===== src/rtl/piano_pkg.sv =====
// rtl/piano_pkg.sv - shared MiniPiano note, state and ROM-field definitions
package piano_pkg;

    typedef enum logic [2:0] {REST, DO, RE, MI, FA, SO, LA, XI} note_e;

    typedef enum logic [2:0] {
        ST_IDLE,
        ST_FETCH,
        ST_LOAD,
        ST_WAIT_KEY,
        ST_PLAY,
        ST_GAP,
        ST_DONE
    } seq_state_e;

    localparam int DUR_MSB  = 7;
    localparam int DUR_LSB  = 4;
    localparam int NOTE_MSB = 2;
    localparam int NOTE_LSB = 0;

    // Note i lights bit i-1; a rest lights nothing and bit 7 is never driven.
    function automatic logic [7:0] note_to_light(input logic [2:0] idx);
        logic [7:0] l;
        l = 8'd0;
        if (idx != REST)
            l[idx - 3'd1] = 1'b1;
        return l;
    endfunction

endpackage


===== src/rtl/beat_timer.sv =====
// rtl/beat_timer.sv - counts a number of beats of a programmable cycle length
module beat_timer #(
    parameter int CNT_W  = 8,
    parameter int BEAT_W = 4
) (
    input  logic              clk,
    input  logic              rst_n,
    input  logic              load,
    input  logic [BEAT_W-1:0] beats,
    input  logic [CNT_W-1:0]  cycles,
    output logic              expire
);

    logic              active_q;
    logic [BEAT_W-1:0] beat_q;
    logic [CNT_W-1:0]  cyc_q;
    logic [CNT_W-1:0]  cpb_q;

    // Both counters run down to zero; expiry is the last cycle of the last beat.
    always_ff @(posedge clk or negedge rst_n) begin
        if (!rst_n) begin
            active_q <= 1'b0;
            beat_q   <= '0;
            cyc_q    <= '0;
            cpb_q    <= '0;
        end else if (load) begin
            active_q <= (beats != '0);
            beat_q   <= beats - BEAT_W'(1);
            cyc_q    <= cycles - CNT_W'(1);
            cpb_q    <= cycles;
        end else if (active_q) begin
            if (cyc_q == '0) begin
                if (beat_q == '0) begin
                    active_q <= 1'b0;
                end else begin
                    beat_q <= beat_q - BEAT_W'(1);
                    cyc_q  <= cpb_q - CNT_W'(1);
                end
            end else begin
                cyc_q <= cyc_q - CNT_W'(1);
            end
        end
    end

    assign expire = active_q && (cyc_q == '0) && (beat_q == '0);

endmodule


===== src/rtl/song_sequencer.sv =====
// rtl/song_sequencer.sv - auto-play / learn-mode song sequencer for the MiniPiano
module song_sequencer
    import piano_pkg::*;
#(
    parameter int BEAT_CYCLES = 25_000_000,
    parameter int GAP_CYCLES  = 2_500_000,
    parameter int ADDR_W      = 5
) (
    input  logic              clk,
    input  logic              rst_n,
    input  logic              start,
    input  logic              stop,
    input  logic              learn_mode,
    input  logic [7:0]        keys,
    output logic [ADDR_W-1:0] rom_addr,
    input  logic [7:0]        rom_data,
    output logic [7:0]        note,
    output logic [7:0]        light,
    output logic              busy,
    output logic              done,
    output logic [7:0]        err_count
);

    localparam int CNT_MAX = (BEAT_CYCLES > GAP_CYCLES) ? BEAT_CYCLES : GAP_CYCLES;
    localparam int CNT_W   = $clog2(CNT_MAX + 1);

    seq_state_e        state_q, state_d;
    logic [ADDR_W-1:0] rom_addr_q, rom_addr_d;
    logic [2:0]        cur_note_q, cur_note_d;
    logic [3:0]        dur_q, dur_d;
    logic [7:0]        keys_q;
    logic [7:0]        note_q, note_d;
    logic [7:0]        light_q, light_d;
    logic [7:0]        err_q, err_d;
    logic              busy_q, busy_d;
    logic              done_q, done_d;

    logic [3:0]        rom_dur;
    logic [2:0]        rom_note;
    logic              rom_unused;
    logic [7:0]        exp_light;
    logic              new_press;
    logic              key_match;

    logic              tmr_load;
    logic              tmr_expire;
    logic [3:0]        tmr_beats;
    logic [CNT_W-1:0]  tmr_cpb;

    assign rom_dur    = rom_data[DUR_MSB:DUR_LSB];
    assign rom_note   = rom_data[NOTE_MSB:NOTE_LSB];
    assign rom_unused = rom_data[3];
    assign exp_light  = note_to_light(cur_note_q);
    // Only a 0 -> nonzero transition on the key bus counts as a press.
    assign new_press  = (keys_q == 8'd0) && (keys != 8'd0);
    assign key_match  = (keys == exp_light);

    always_ff @(posedge clk or negedge rst_n) begin
        if (!rst_n)
            state_q <= ST_IDLE;
        else
            state_q <= state_d;
    end

    always_comb begin
        state_d = state_q;
        if (stop) begin
            state_d = ST_IDLE;
        end else begin
            case (state_q)
                ST_IDLE:     if (start) state_d = ST_FETCH;
                ST_FETCH:    state_d = ST_LOAD;
                ST_LOAD: begin
                    if (rom_dur == 4'd0)
                        state_d = ST_DONE;
                    else if (learn_mode && (rom_note != REST))
                        state_d = ST_WAIT_KEY;
                    else
                        state_d = ST_PLAY;
                end
                ST_WAIT_KEY: if (new_press && key_match) state_d = ST_PLAY;
                ST_PLAY:     if (tmr_expire) state_d = ST_GAP;
                ST_GAP: begin
                    if (tmr_expire)
                        state_d = (rom_addr_q == {ADDR_W{1'b1}}) ? ST_DONE : ST_FETCH;
                end
                ST_DONE:     state_d = ST_IDLE;
                default:     state_d = ST_IDLE;
            endcase
        end
    end

    // The timer is reloaded on entry to PLAY (duration beats) and GAP (one short beat).
    always_comb begin
        tmr_load  = 1'b0;
        tmr_beats = 4'd1;
        tmr_cpb   = CNT_W'(GAP_CYCLES);
        if (state_d == ST_PLAY && state_q != ST_PLAY) begin
            tmr_load  = 1'b1;
            tmr_beats = (state_q == ST_LOAD) ? rom_dur : dur_q;
            tmr_cpb   = CNT_W'(BEAT_CYCLES);
        end else if (state_d == ST_GAP && state_q != ST_GAP) begin
            tmr_load  = 1'b1;
        end
    end

    always_comb begin
        rom_addr_d = rom_addr_q;
        cur_note_d = cur_note_q;
        dur_d      = dur_q;
        err_d      = err_q;
        note_d     = 8'd0;
        light_d    = 8'd0;
        busy_d     = (state_d != ST_IDLE);
        done_d     = (state_d == ST_DONE);

        if (state_q == ST_IDLE && state_d == ST_FETCH) begin
            rom_addr_d = '0;
            err_d      = 8'd0;
        end
        if (state_q == ST_GAP && state_d == ST_FETCH)
            rom_addr_d = rom_addr_q + ADDR_W'(1);
        if (state_q == ST_LOAD) begin
            cur_note_d = rom_note;
            dur_d      = rom_dur;
        end
        if (state_q == ST_WAIT_KEY && state_d == ST_WAIT_KEY && new_press
            && !key_match && err_q != 8'hFF)
            err_d = err_q + 8'd1;

        case (state_d)
            ST_PLAY: begin
                note_d  = {5'd0, cur_note_d};
                light_d = note_to_light(cur_note_d);
            end
            ST_WAIT_KEY: light_d = note_to_light(cur_note_d);
            default: ;
        endcase
    end

    always_ff @(posedge clk or negedge rst_n) begin
        if (!rst_n) begin
            rom_addr_q <= '0;
            cur_note_q <= 3'd0;
            dur_q      <= 4'd0;
            keys_q     <= 8'd0;
            note_q     <= 8'd0;
            light_q    <= 8'd0;
            err_q      <= 8'd0;
            busy_q     <= 1'b0;
            done_q     <= 1'b0;
        end else begin
            rom_addr_q <= rom_addr_d;
            cur_note_q <= cur_note_d;
            dur_q      <= dur_d;
            keys_q     <= keys;
            note_q     <= note_d;
            light_q    <= light_d;
            err_q      <= err_d;
            busy_q     <= busy_d;
            done_q     <= done_d;
        end
    end

    beat_timer #(
        .CNT_W  (CNT_W),
        .BEAT_W (4)
    ) u_beat_timer (
        .clk    (clk),
        .rst_n  (rst_n),
        .load   (tmr_load),
        .beats  (tmr_beats),
        .cycles (tmr_cpb),
        .expire (tmr_expire)
    );

    assign rom_addr  = rom_addr_q;
    assign note      = note_q;
    assign light     = light_q;
    assign busy      = busy_q;
    assign done      = done_q;
    assign err_count = err_q;

endmodule


===== config.mk =====
export PLATFORM = ihp-sg13g2
export DESIGN_NAME = song_sequencer
export DESIGN_NICKNAME = d
export VERILOG_FILES = /design/src/rtl/piano_pkg.sv /design/src/rtl/beat_timer.sv /design/src/rtl/song_sequencer.sv
export SDC_FILE = /design/constraint.sdc
export NUM_CORES = 1
export LEC_CHECK = 0
export BUFFER_PORTS_ARGS = -buffer_cell sg13g2_buf_2
export CAP_MARGIN = 10
export CORE_MARGIN = 20
export CORE_UTILIZATION = 59
export CTS_CLUSTER_DIAMETER = 30
export DETAILED_ROUTE_END_ITERATION = 8
export GPL_ROUTABILITY_DRIVEN = 0
export PLACE_DENSITY = 0.83
export RECOVER_POWER = 50
export SYNTH_ARGS = -nofsm -noshare
export SYNTH_HDL_FRONTEND = slang
export SYNTH_SLANG_ARGS = --single-unit

===== constraint.sdc =====
create_clock -name clk -period 2.2 [get_ports clk]
set_input_delay 0.33 -clock clk [delete_from_list [all_inputs] [get_ports clk]]
set_output_delay 0.33 -clock clk [all_outputs]
set_load 0.01 [all_outputs]

===== ihp-sg13g2_excerpts/config.mk =====
# From ihp-sg13g2/config.mk (excerpt)
# A value set with ?= is a default, which the design's own settings replace.
export DONT_USE_CELLS += \
sg13g2_lgcp_1 \
sg13g2_sighold \
sg13g2_slgcp_1 \
sg13g2_dfrbp_2
export MIN_ROUTING_LAYER    ?= Metal2
export MAX_ROUTING_LAYER    ?= Metal5

===== ihp-sg13g2_excerpts/tech.lef =====
# From ihp-sg13g2/lef/sg13g2_tech.lef (excerpt)
LAYER Metal1
  TYPE ROUTING ;
  DIRECTION HORIZONTAL ;
  PITCH 0.42 ;
  WIDTH 0.16 ;
END Metal1
LAYER Metal2
  TYPE ROUTING ;
  DIRECTION VERTICAL ;
  PITCH 0.48 ;
  WIDTH 0.20 ;
END Metal2
LAYER Metal3
  TYPE ROUTING ;
  DIRECTION HORIZONTAL ;
  PITCH 0.42 ;
  WIDTH 0.20 ;
END Metal3
LAYER Metal4
  TYPE ROUTING ;
  DIRECTION VERTICAL ;
  PITCH 0.48 ;
  WIDTH 0.20 ;
END Metal4
LAYER Metal5
  TYPE ROUTING ;
  DIRECTION HORIZONTAL ;
  PITCH 0.42 ;
  WIDTH 0.20 ;
END Metal5
# From ihp-sg13g2/lef/sg13g2_stdcell.lef (excerpt)
SITE CoreSite
  CLASS CORE ;
  SIZE 0.48 BY 3.78 ;
END CoreSite

===== ihp-sg13g2_excerpts/setRC.tcl =====
# From ihp-sg13g2/setRC.tcl (excerpt)
# Resistance in kohm and capacitance in pF, per um of wire. Final timing uses extracted values instead.
set_layer_rc -layer Metal2 -resistance 2.53519E-03 -capacitance 1.69121E-04
set_layer_rc -layer Metal3 -resistance 1.54329E-03 -capacitance 1.82832E-04
set_layer_rc -layer Metal4 -resistance 6.31424E-04 -capacitance 1.66454E-04
set_layer_rc -layer Metal5 -resistance 6.84051E-04 -capacitance 8.57431E-05
set_wire_rc -signal -resistance 2.07259E-03 -capacitance 1.73072E-04
set_wire_rc -clock -resistance 2.48603E-03 -capacitance 1.44812E-04

===== ihp-sg13g2_excerpts/cells.lib =====
/* Excerpt of the cell library that the flow read, with its values unchanged. It holds, for a
   selection of cell families, the type with the most total area after synthesis. It also covers
   part of the worst setup path after layout. Some of that path's arcs have their delay table, in
   full. Where several tables fit an arc's edges, the slowest sets its delay; tables that set no
   delay on this path are left out. The other tables are samples, cut to their first index points.
   Other cells, attributes and tables are omitted. */
/* ihp-sg13g2/lib/sg13g2_stdcell_typ_1p20V_25C.lib */
library (sg13g2_stdcell_typ_1p20V_25C) {
  delay_model : table_lookup;
  capacitive_load_unit (1,pf);
  leakage_power_unit : "1pW";
  time_unit : "1ns";
  voltage_unit : "1V";
  input_threshold_pct_fall : 50;
  input_threshold_pct_rise : 50;
  nom_temperature : 25;
  nom_voltage : 1.2;
  output_threshold_pct_fall : 50;
  output_threshold_pct_rise : 50;
  slew_lower_threshold_pct_fall : 20;
  slew_lower_threshold_pct_rise : 20;
  slew_upper_threshold_pct_fall : 80;
  slew_upper_threshold_pct_rise : 80;
  operating_conditions (sg13g2_stdcell_typ_1p20V_25C) {
    process : 1;
    temperature : 25;
    voltage : 1.2;
  }
  lu_table_template (TIMING_DELAY_7x7ds1) {
    variable_1 : input_net_transition;
    variable_2 : total_output_net_capacitance;
  }
  power_lut_template (passive_POWER_7x1ds1) {
    variable_1 : input_transition_time;
  }
  cell (sg13g2_a21oi_1) {
    area : 9.072;
    cell_leakage_power : 114.477;
    pin (Y) {
      direction : "output";
      function : "!((A1*A2)+B1)";
      max_capacitance : 0.3;
    }
    pin (A1) {
      direction : "input";
      capacitance : 0.00301392;
      rise_capacitance : 0.00298592;
      fall_capacitance : 0.00304192;
    }
    pin (A2) {
      direction : "input";
      capacitance : 0.00304949;
      rise_capacitance : 0.00309582;
      fall_capacitance : 0.00300316;
    }
    pin (B1) {
      direction : "input";
      capacitance : 0.00287829;
      rise_capacitance : 0.0029488;
      fall_capacitance : 0.00280779;
    }
  }
  cell (sg13g2_a22oi_1) {
    area : 10.8486;
    pin (Y) {
      direction : "output";
      function : "!((A1*A2)+(B1*B2))";
      max_capacitance : 0.3;
      timing () {
        related_pin : "A1";
        timing_sense : negative_unate;
        timing_type : combinational;
        when : "(A2 * B1)";
        cell_rise (TIMING_DELAY_7x7ds1) {
          index_1 ("0.0186, 0.0966, 0.174, 0.3294, 0.6408, 1.263, 2.5074");
          index_2 ("0.001, 0.0234, 0.039, 0.0648, 0.108, 0.18, 0.3");
          values ( \
            "0.0540753, 0.18555, 0.275741, 0.42466, 0.673304, 1.08868, 1.77972", \
            "0.082028, 0.218856, 0.30942, 0.458536, 0.708053, 1.12288, 1.8149", \
            "0.0986505, 0.246579, 0.337953, 0.48735, 0.737021, 1.15301, 1.84438", \
            "0.11957, 0.295256, 0.392474, 0.545019, 0.79541, 1.21098, 1.90293", \
            "0.143134, 0.372397, 0.485575, 0.65223, 0.911946, 1.33081, 2.02332", \
            "0.166266, 0.481339, 0.623826, 0.822824, 1.11447, 1.55669, 2.25885", \
            "0.194289, 0.6241, 0.817698, 1.07641, 1.43095, 1.94219, 2.70033" \
          );
        }
      }
    }
    pin (A1) {
      direction : "input";
      capacitance : 0.00310361;
      rise_capacitance : 0.00308057;
      fall_capacitance : 0.00312665;
    }
    pin (A2) {
      direction : "input";
      capacitance : 0.00309569;
      rise_capacitance : 0.00314706;
      fall_capacitance : 0.00304433;
    }
    pin (B1) {
      direction : "input";
      capacitance : 0.00303787;
      rise_capacitance : 0.00317505;
      fall_capacitance : 0.0029007;
    }
    pin (B2) {
      direction : "input";
      capacitance : 0.00301539;
      rise_capacitance : 0.00307879;
      fall_capacitance : 0.002952;
    }
  }
  cell (sg13g2_and4_2) {
    area : 16.3296;
    pin (X) {
      direction : "output";
      function : "(A*B*C*D)";
      max_capacitance : 0.6;
      timing () {
        related_pin : "D";
        timing_sense : positive_unate;
        timing_type : combinational;
        cell_rise (TIMING_DELAY_7x7ds1) {
          index_1 ("0.0186, 0.0966, 0.174, 0.3294, 0.6408, 1.263, 2.5074");
          index_2 ("0.001, 0.0468, 0.078, 0.1296, 0.216, 0.36, 0.6");
          values ( \
            "0.16799, 0.266941, 0.314442, 0.387928, 0.509749, 0.708489, 1.0411", \
            "0.1966, 0.295924, 0.343739, 0.417784, 0.538429, 0.738523, 1.07079", \
            "0.218312, 0.318436, 0.366087, 0.440165, 0.56105, 0.760889, 1.09361", \
            "0.252832, 0.35552, 0.403629, 0.478143, 0.599036, 0.798832, 1.13134", \
            "0.306838, 0.415002, 0.4644, 0.538597, 0.659594, 0.859599, 1.19227", \
            "0.383453, 0.502926, 0.553567, 0.629666, 0.751062, 0.950741, 1.28347", \
            "0.485595, 0.62629, 0.683185, 0.76286, 0.88849, 1.08699, 1.41888" \
          );
        }
      }
    }
    pin (A) {
      direction : "input";
      capacitance : 0.00237367;
      rise_capacitance : 0.00236495;
      fall_capacitance : 0.0023824;
    }
    pin (B) {
      direction : "input";
      capacitance : 0.00249258;
      rise_capacitance : 0.00253172;
      fall_capacitance : 0.00245345;
    }
    pin (C) {
      direction : "input";
      capacitance : 0.00249039;
      rise_capacitance : 0.00253879;
      fall_capacitance : 0.00244199;
    }
    pin (D) {
      direction : "input";
      capacitance : 0.0024971;
      rise_capacitance : 0.00255491;
      fall_capacitance : 0.00243929;
    }
  }
  cell (sg13g2_dfrbpq_1) {
    area : 48.9888;
    cell_leakage_power : 510.516;
    pin (Q) {
      direction : "output";
      function : "IQ";
      max_capacitance : 0.3;
    }
    pin (CLK) {
      direction : "input";
      capacitance : 0.00276968;
      rise_capacitance : 0.00296935;
      fall_capacitance : 0.00253673;
      internal_power () {
        rise_power (passive_POWER_7x1ds1) {
          index_1 ("0.0186, 0.0966, 0.174");
          values ( \
            "0.0110468, 0.0106605, 0.0106869" \
          );
        }
      }
    }
    pin (D) {
      direction : "input";
      capacitance : 0.00141962;
      rise_capacitance : 0.00140953;
      fall_capacitance : 0.00142972;
    }
    pin (RESET_B) {
      direction : "input";
      capacitance : 0.00508666;
      rise_capacitance : 0.00509659;
      fall_capacitance : 0.00507838;
    }
    ff (IQ,IQN) {
      clear : "RESET_B'";
      clocked_on : "CLK";
      next_state : "D";
    }
  }
  cell (sg13g2_mux2_1) {
    area : 18.144;
    cell_leakage_power : 246.339;
    pin (X) {
      direction : "output";
      function : "(!S*A0)+(S*A1)";
      max_capacitance : 0.3;
    }
    pin (A0) {
      direction : "input";
      capacitance : 0.00278055;
      rise_capacitance : 0.00282301;
      fall_capacitance : 0.00273808;
    }
    pin (A1) {
      direction : "input";
      capacitance : 0.00288461;
      rise_capacitance : 0.0029269;
      fall_capacitance : 0.00284232;
    }
    pin (S) {
      direction : "input";
      capacitance : 0.00505031;
      rise_capacitance : 0.00509659;
      fall_capacitance : 0.00500403;
    }
  }
  cell (sg13g2_nand2_1) {
    area : 7.2576;
    cell_leakage_power : 81.2456;
    pin (Y) {
      direction : "output";
      function : "!(A*B)";
      max_capacitance : 0.3;
    }
    pin (A) {
      direction : "input";
      capacitance : 0.00288593;
      rise_capacitance : 0.00292764;
      fall_capacitance : 0.00284422;
    }
    pin (B) {
      direction : "input";
      capacitance : 0.00297812;
      rise_capacitance : 0.00309603;
      fall_capacitance : 0.0028602;
    }
  }
  cell (sg13g2_nor4_2) {
    area : 21.7728;
    pin (Y) {
      direction : "output";
      function : "!(A+B+C+D)";
      max_capacitance : 0.6;
      timing () {
        related_pin : "C";
        timing_sense : negative_unate;
        timing_type : combinational;
        cell_rise (TIMING_DELAY_7x7ds1) {
          index_1 ("0.0186, 0.0966, 0.174, 0.3294, 0.6408, 1.263, 2.5074");
          index_2 ("0.001, 0.0468, 0.078, 0.1296, 0.216, 0.36, 0.6");
          values ( \
            "0.0914896, 0.366506, 0.550948, 0.855455, 1.36546, 2.2153, 3.6316", \
            "0.115165, 0.392629, 0.577629, 0.883228, 1.39341, 2.24354, 3.6603", \
            "0.13108, 0.416917, 0.602156, 0.908036, 1.41844, 2.26848, 3.6865", \
            "0.153907, 0.466131, 0.653109, 0.959166, 1.47017, 2.32141, 3.73868", \
            "0.184139, 0.555214, 0.753106, 1.06475, 1.57717, 2.42881, 3.84633", \
            "0.230443, 0.693614, 0.92144, 1.25852, 1.78741, 2.64101, 4.05772", \
            "0.308915, 0.898428, 1.17894, 1.57503, 2.16212, 3.05847, 4.48963" \
          );
        }
      }
    }
    pin (A) {
      direction : "input";
      capacitance : 0.00575888;
      rise_capacitance : 0.00569235;
      fall_capacitance : 0.0058254;
    }
    pin (B) {
      direction : "input";
      capacitance : 0.00571716;
      rise_capacitance : 0.00569981;
      fall_capacitance : 0.0057345;
    }
    pin (C) {
      direction : "input";
      capacitance : 0.00567206;
      rise_capacitance : 0.00570015;
      fall_capacitance : 0.00564397;
    }
    pin (D) {
      direction : "input";
      capacitance : 0.00553397;
      rise_capacitance : 0.00571868;
      fall_capacitance : 0.00534926;
    }
  }
  cell (sg13g2_o21ai_1) {
    area : 9.072;
    cell_leakage_power : 126.64;
    pin (Y) {
      direction : "output";
      function : "!((A1+A2)*B1)";
      max_capacitance : 0.3;
    }
    pin (A1) {
      direction : "input";
      capacitance : 0.00337155;
      rise_capacitance : 0.00346418;
      fall_capacitance : 0.00327892;
    }
    pin (A2) {
      direction : "input";
      capacitance : 0.0033406;
      rise_capacitance : 0.00352754;
      fall_capacitance : 0.00315366;
    }
    pin (B1) {
      direction : "input";
      capacitance : 0.00320963;
      rise_capacitance : 0.00329962;
      fall_capacitance : 0.00311964;
    }
  }
}

# Cells and area after synthesis, for the excerpt's cell types
[synth_cell_usage]
columns = ["lib_cell", "n", "total_area_um2"]
rows = [
  ["dfrbpq_1", 76, 3723.1],
  ["o21ai_1", 37, 335.7],
  ["nand2_1", 42, 304.8],
  ["mux2_1", 15, 272.2],
  ["a21oi_1", 29, 263.1],
  ["a22oi_1", 17, 184.4],
  ["nor4_2", 6, 130.6],
  ["types not in the excerpt (31)", 267, 2632.7],
  ["all cells", 489, 7846.6],
]

# Slew, load and delay along the final worst setup path
# With extracted wires. A load is pins plus wire; the timer also models wire resistance, so a delay can differ from the table's value at that load.
[layout_launch]
path_kind = "register to register"
launch_clock_arrival_ns = 0.3274
[layout_path_arcs]
columns = ["lib_cell", "arc", "edges", "input_wire_delay_ns", "input_transition_ns", "output_load_pF", "cell_delay_ns", "out_arrival_ns"]
rows = [
  ["dfrbpq_1", "CLK -> Q", "rise -> fall", 0.0000, 0.0323, 0.0240, 0.2167, 0.5441],
  ["or4_1", "C -> X", "fall -> fall", 0.0004, 0.0793, 0.0153, 0.2415, 0.7860],
  ["nor4_2", "C -> Y", "fall -> rise", 0.0002, 0.0819, 0.0080, 0.1533, 0.9395],
  ["and4_2", "D -> X", "rise -> rise", 0.0001, 0.1304, 0.0268, 0.2621, 1.2016],
  ["o21ai_1", "A2 -> Y", "rise -> fall", 0.0004, 0.0878, 0.0106, 0.1046, 1.3066],
  ["a22oi_1", "A1 -> Y", "fall -> rise", 0.0001, 0.0859, 0.0158, 0.1681, 1.4748],
  ["buf_1", "A -> X", "rise -> rise", 0.0003, 0.1675, 0.0101, 0.1291, 1.6042],
  ["nor3_1", "A -> Y", "rise -> fall", 0.0001, 0.0532, 0.0034, 0.0477, 1.6520],
  ["buf_1", "A -> X", "fall -> fall", 0.0000, 0.0349, 0.0282, 0.1255, 1.7775],
  ["nor2_2", "A -> Y", "fall -> rise", 0.0004, 0.0933, 0.0398, 0.1837, 1.9616],
  ["buf_1", "A -> X", "rise -> rise", 0.0001, 0.1985, 0.0099, 0.1350, 2.0968],
  ["a21oi_1", "B1 -> Y", "rise -> fall", 0.0000, 0.0534, 0.0038, 0.0399, 2.1367],
  ["o21ai_1", "A1 -> Y", "fall -> rise", 0.0000, 0.0807, 0.0046, 0.1156, 2.2522],
]
[layout_capture]
arrival_time_ns = 2.2523
required_time_ns = 2.4029
path_slack_ns = 0.1506

==> run_results.csv <==
group,metric,value,unit
sta,setup_viol,0,
worst_setup_path,critical-path-top-delay-family,"simple AND/OR/NAND/NOR gates",
global_route,grt_max_degree,17,
worst_setup_path,r2r-end,"u_beat_timer.cyc_q[8]",
sta,post-route-min-period,2.049,ns
worst_setup_path,timing.critical_path.slowest_stage_cell,"sg13g2_and4_2",
worst_setup_path,endpoint_arrival_time_on_the_critical_path,2.25,ns
worst_setup_path,worst-endpoint-required,2.40,ns
worst_setup_path,cp_common_cell,"sg13g2_buf_1",
pwr,power_density,469.4,nW/um2
min_path,hold-path-cell-count,1,
worst_setup_path,timing.critical_path.cells,"or4_1 > nor4_2 > and4_2 > o21ai_1 > a22oi_1 > buf_1 > nor3_1 > buf_1 > nor2_2 > buf_1 > a21oi_1 > o21ai_1",
pwr,power.share.switching,23.29,%
sta,max_fanout_violation_count,1,
yosys,synth_cells,489,
worst_setup_path,reg2regPathDepth,12,
floorplanning,number_of_rows_created_at_floorplan,29,
yosys,synth_sequential_area_ratio,47.45,%
drt,detail_route.iter0.violations,290,
drt,wl,14240,um
floorplanning,floorplan.die_area,24130,um2
sta,hold_viol,0,
global_route,global_route.overflow_total,0,
clock_tree,cts-root-buf,"sg13g2_buf_4",
layout,insertedDiodeCount,0,
pwr,combinationalPowerShare,19.0,%
clock_tree,clkTransAtPathRegs,0.03,ns
sta,final_period_utilization,93.15,%
placed_design,place.detailed.hpwl,10570,um
status,violations_in_the_final_reports,"fanout limit",
yosys,yosysUniqueCellTypes,38,
floorplanning,die_height,155.3,um
global_route,grt.total_usage,8.141,%
layout,drive_gt1_share,12.37,%
drt,final_antenna_net_count,0,
global_route,antenna_found_initial,0,
pwr,power.share.sequential,58.4,%
layout,register_area,3723,um2
min_path,worstHoldStart,"keys[7]",
clock_tree,htree_levels,4,
yosys,synth-warning-count,1,
worst_setup_path,startpoint_class,"flip-flop",
sta,worst_hold_slack,0.1073,ns
worst_setup_path,r2r_start,"u_beat_timer.beat_q[0]",
sta,worst-slew-pin-transition,0.3319,ns
status,run_status,"finished with violations",
placed_design,numPortBuffers,44,
clock_tree,cts_tree,"built",
floorplanning,floorplan.tapcells,0,
sta,drv_slew,0,
clock_tree,tritoncts.num_buffers,17,
worst_setup_path,timing_worst_setup_path_type,"reg -> reg",
sta,grt_setup_unrepaired,"false",
clock_tree,clk_latency,0.34,ns
pwr,power,4.036,mW
pwr,p_switching,939.7,uW
layout,area_growth,9.549,%
drt,detail_route.vias_per_cell,6.675,
floorplanning,start_util,62.40,%
worst_setup_path,timing.critical_path.buf_inv,3,
clock_tree,cts_hold_bufs,0,
drt,drt_pre_antenna_iters,4,
pwr,clkPwrFrac,22.7,%
sta,timing.slew.headroom,86.76,%
sta,max_freq,0.4880,GHz
layout,fillCellCount,602,
floorplanning,core-area,12580,um2
floorplanning,io-pin-count,52,
worst_setup_path,critical_path.max_stage_delay,0.26,ns
drt,route.detailed.wl_per_inst,25.15,um
clock_tree,clkSinkCount,76,
yosys,synth_seq_cells,76,
clock_tree,clock_tree.buffer_depth,2,
pwr,internal_power,3.096,mW
sta,tns,0,ns
sta,skew,0.01307,ns
global_route,first_pass_grt_wire_length,22610,um
pwr,peakVddDrop,6.197,mV
min_path,hold_path.class,"in -> reg",
yosys,synthesis.area_per_instance,16.05,um2
drt,vias,3778,
floorplanning,dieWidth,155.3,um
global_route,first_global_vias,3553,
job,drv_cap,0,
worst_setup_path,r2r_setup_slack,0.15,ns
worst_setup_path,end_kind,"flip-flop",
min_path,whs_endpoint,"keys_q[7]",
layout,finalNetCount,585,
yosys,post_synthesis_cell_area,7847,um2
drt,drcViolationCount,0,
worst_setup_path,worstPathMaxFanout,8,
pwr,cellLeakagePower,296.9,nW
layout,multiInputGateArea,3603,um2
placed cells by master, fill, tap and decap left out, drive strengths merged, types with 17 or more instances in the layout:
cell | Yosys | final
and2 | 24 | 24
nor2 | 36 | 36
a22oi | 17 | 17
nand3 | 18 | 18
dfrbpq | 76 | 76
o21ai | 37 | 37
inv | 25 | 29
buf | 33 | 101
nor3 | 26 | 26
nor4 | 17 | 17
nand2 | 44 | 44
a21oi | 31 | 31
stage by stage:
step / worst slack (ns) / util [%] / instance area (um2) / std cells
2_1_floorplan: 0.3629 / - / 7884 / 494
5_1_grt: 0.01860 / 68.36 / 8597 / 566
4_1_cts: 0.1058 / 68.46 / 8609 / 565
3_3_place_gp: 0.1202 / 65.17 / 8196 / 544
3_5_place_dp: 0.06866 / 65.17 / 8196 / 544
6_report: 0.1506 / 68.36 / 8597 / 566
sequential cells by signal, indices dropped and copies added, names as in the netlist, 3 cells and up:
register	cells
u_beat_timer.cpb_q	3
keys_q	8
cur_note_q	3
dur_q	4
u_beat_timer.cyc_q	25
rom_addr	5
note	3
state_q	3
light	7
u_beat_timer.beat_q	4
err_count	8
cell type report:
| type | count | share of cell area, % |
|---|---|---|
| clock buffers | 17 | 4.559 |
| repair buffers | 84 | 7.873 |
| clock inverters | 4 | 0.2533 |
| flip-flops and latches | 76 | 43.31 |
| multi-input cells | 354 | 41.92 |
| inverters | 25 | 1.583 |
| tie cells | 6 | 0.5065 |
worst register-to-register path, stage by stage (launching register included):
cell and delay [ns]:
sg13g2_dfrbpq_1 0.22, sg13g2_or4_1 0.24, sg13g2_nor4_2 0.15, sg13g2_and4_2 0.26, sg13g2_o21ai_1 0.10, sg13g2_a22oi_1 0.17, sg13g2_buf_1 0.13, sg13g2_nor3_1 0.05
sg13g2_buf_1 0.13, sg13g2_nor2_2 0.18, sg13g2_buf_1 0.14, sg13g2_a21oi_1 0.04, sg13g2_o21ai_1 0.12
power by group through the flow:
stage / registers, mW / clock network, mW / logic [mW]
2_1_floorplan: 2.30 / 0 / 0.618
3_3_place_gp: 2.36 / 0 / 0.733
3_5_place_dp: 2.37 / 0 / 0.755
4_1_cts: 2.35 / 0.929 / 0.764
5_1_grt: 2.38 / 0.979 / 0.851
6_report: 2.35 / 0.915 / 0.766
worst max path at each step:
stage	startpoint	to	slack, ns	depth (start not counted)
2_1_floorplan	u_beat_timer.beat_q[2]	u_beat_timer.beat_q[1]	0.36	11
3_3_place_gp	rom_data[6]	u_beat_timer.beat_q[1]	0.12	11
3_5_place_dp	rom_data[6]	u_beat_timer.beat_q[1]	0.07	11
4_1_cts	u_beat_timer.beat_q[0]	u_beat_timer.cyc_q[8]	0.11	12
5_1_grt	u_beat_timer.beat_q[0]	u_beat_timer.beat_q[1]	0.02	10
6_report	u_beat_timer.beat_q[0]	u_beat_timer.cyc_q[8]	0.15	12
per-layer routing:
layer   up-vias  track usage, %  wire [um]
Metal1     1917               -          -
Metal2     1699           22.28       7469
Metal3      158           11.26       5766
Metal4        4          0.4607        916
Metal5        -               0         84
what timing repair did:
action                                  in CTS  in global routing
setup buffers                                0                  1
endpoints found under the setup margin       0                  3
gates resized for setup                      0                  2
Yosys cell counts:
master | n | area share [%]
sg13g2_and2_1 | 24 | 2.8
sg13g2_nor2_2 | 3 | 0.42
sg13g2_dfrbpq_1 | 76 | 47
sg13g2_nand2b_1 | 14 | 1.6
sg13g2_nand2_2 | 2 | 0.28
sg13g2_o21ai_1 | 37 | 4.3
sg13g2_nand4_1 | 7 | 0.97
sg13g2_nor2_1 | 33 | 3.1
sg13g2_nand2b_2 | 1 | 0.18
sg13g2_nor4_1 | 11 | 1.5
sg13g2_a21oi_1 | 29 | 3.4
sg13g2_buf_4 | 4 | 0.74
sg13g2_or3_2 | 1 | 0.18
sg13g2_nor3_1 | 24 | 2.8
sg13g2_inv_1 | 25 | 1.7
sg13g2_nand3_1 | 18 | 2.1
sg13g2_xor2_1 | 2 | 0.37
sg13g2_or2_2 | 1 | 0.14
sg13g2_nor3_2 | 2 | 0.42
sg13g2_tielo | 1 | 0.092
sg13g2_a22oi_1 | 17 | 2.4
sg13g2_nor2b_1 | 11 | 1.3
sg13g2_or3_1 | 2 | 0.32
sg13g2_xnor2_1 | 6 | 1.1
sg13g2_mux2_1 | 15 | 3.5
sg13g2_nor4_2 | 6 | 1.7
sg13g2_a21o_1 | 16 | 2.6
sg13g2_buf_1 | 16 | 1.5
sg13g2_buf_8 | 6 | 1.8
sg13g2_buf_2 | 7 | 0.81
sg13g2_a21oi_2 | 2 | 0.37
sg13g2_and4_1 | 3 | 0.55
sg13g2_or4_1 | 3 | 0.55
sg13g2_nand3b_1 | 3 | 0.49
sg13g2_and3_1 | 5 | 0.81
sg13g2_nand2_1 | 42 | 3.9
sg13g2_or2_1 | 8 | 0.92
sg13g2_a221oi_1 | 6 | 1.1
cell families (layout without fill, tap and decap cells):
kind of cell              Yosys count  count (layout)  synth area share, %
and+or+nand+nor                   224             224                26.89
AOI/OAI and AO/OA                 107             107                14.05
DFF                                76              76                47.45
buffers and inverters              58             130                6.567
muxes                              15              15                3.468
xor gates and xnor gates            8               8                1.480
other                               1               6              0.09249
(Power assumes the default switching activity.)
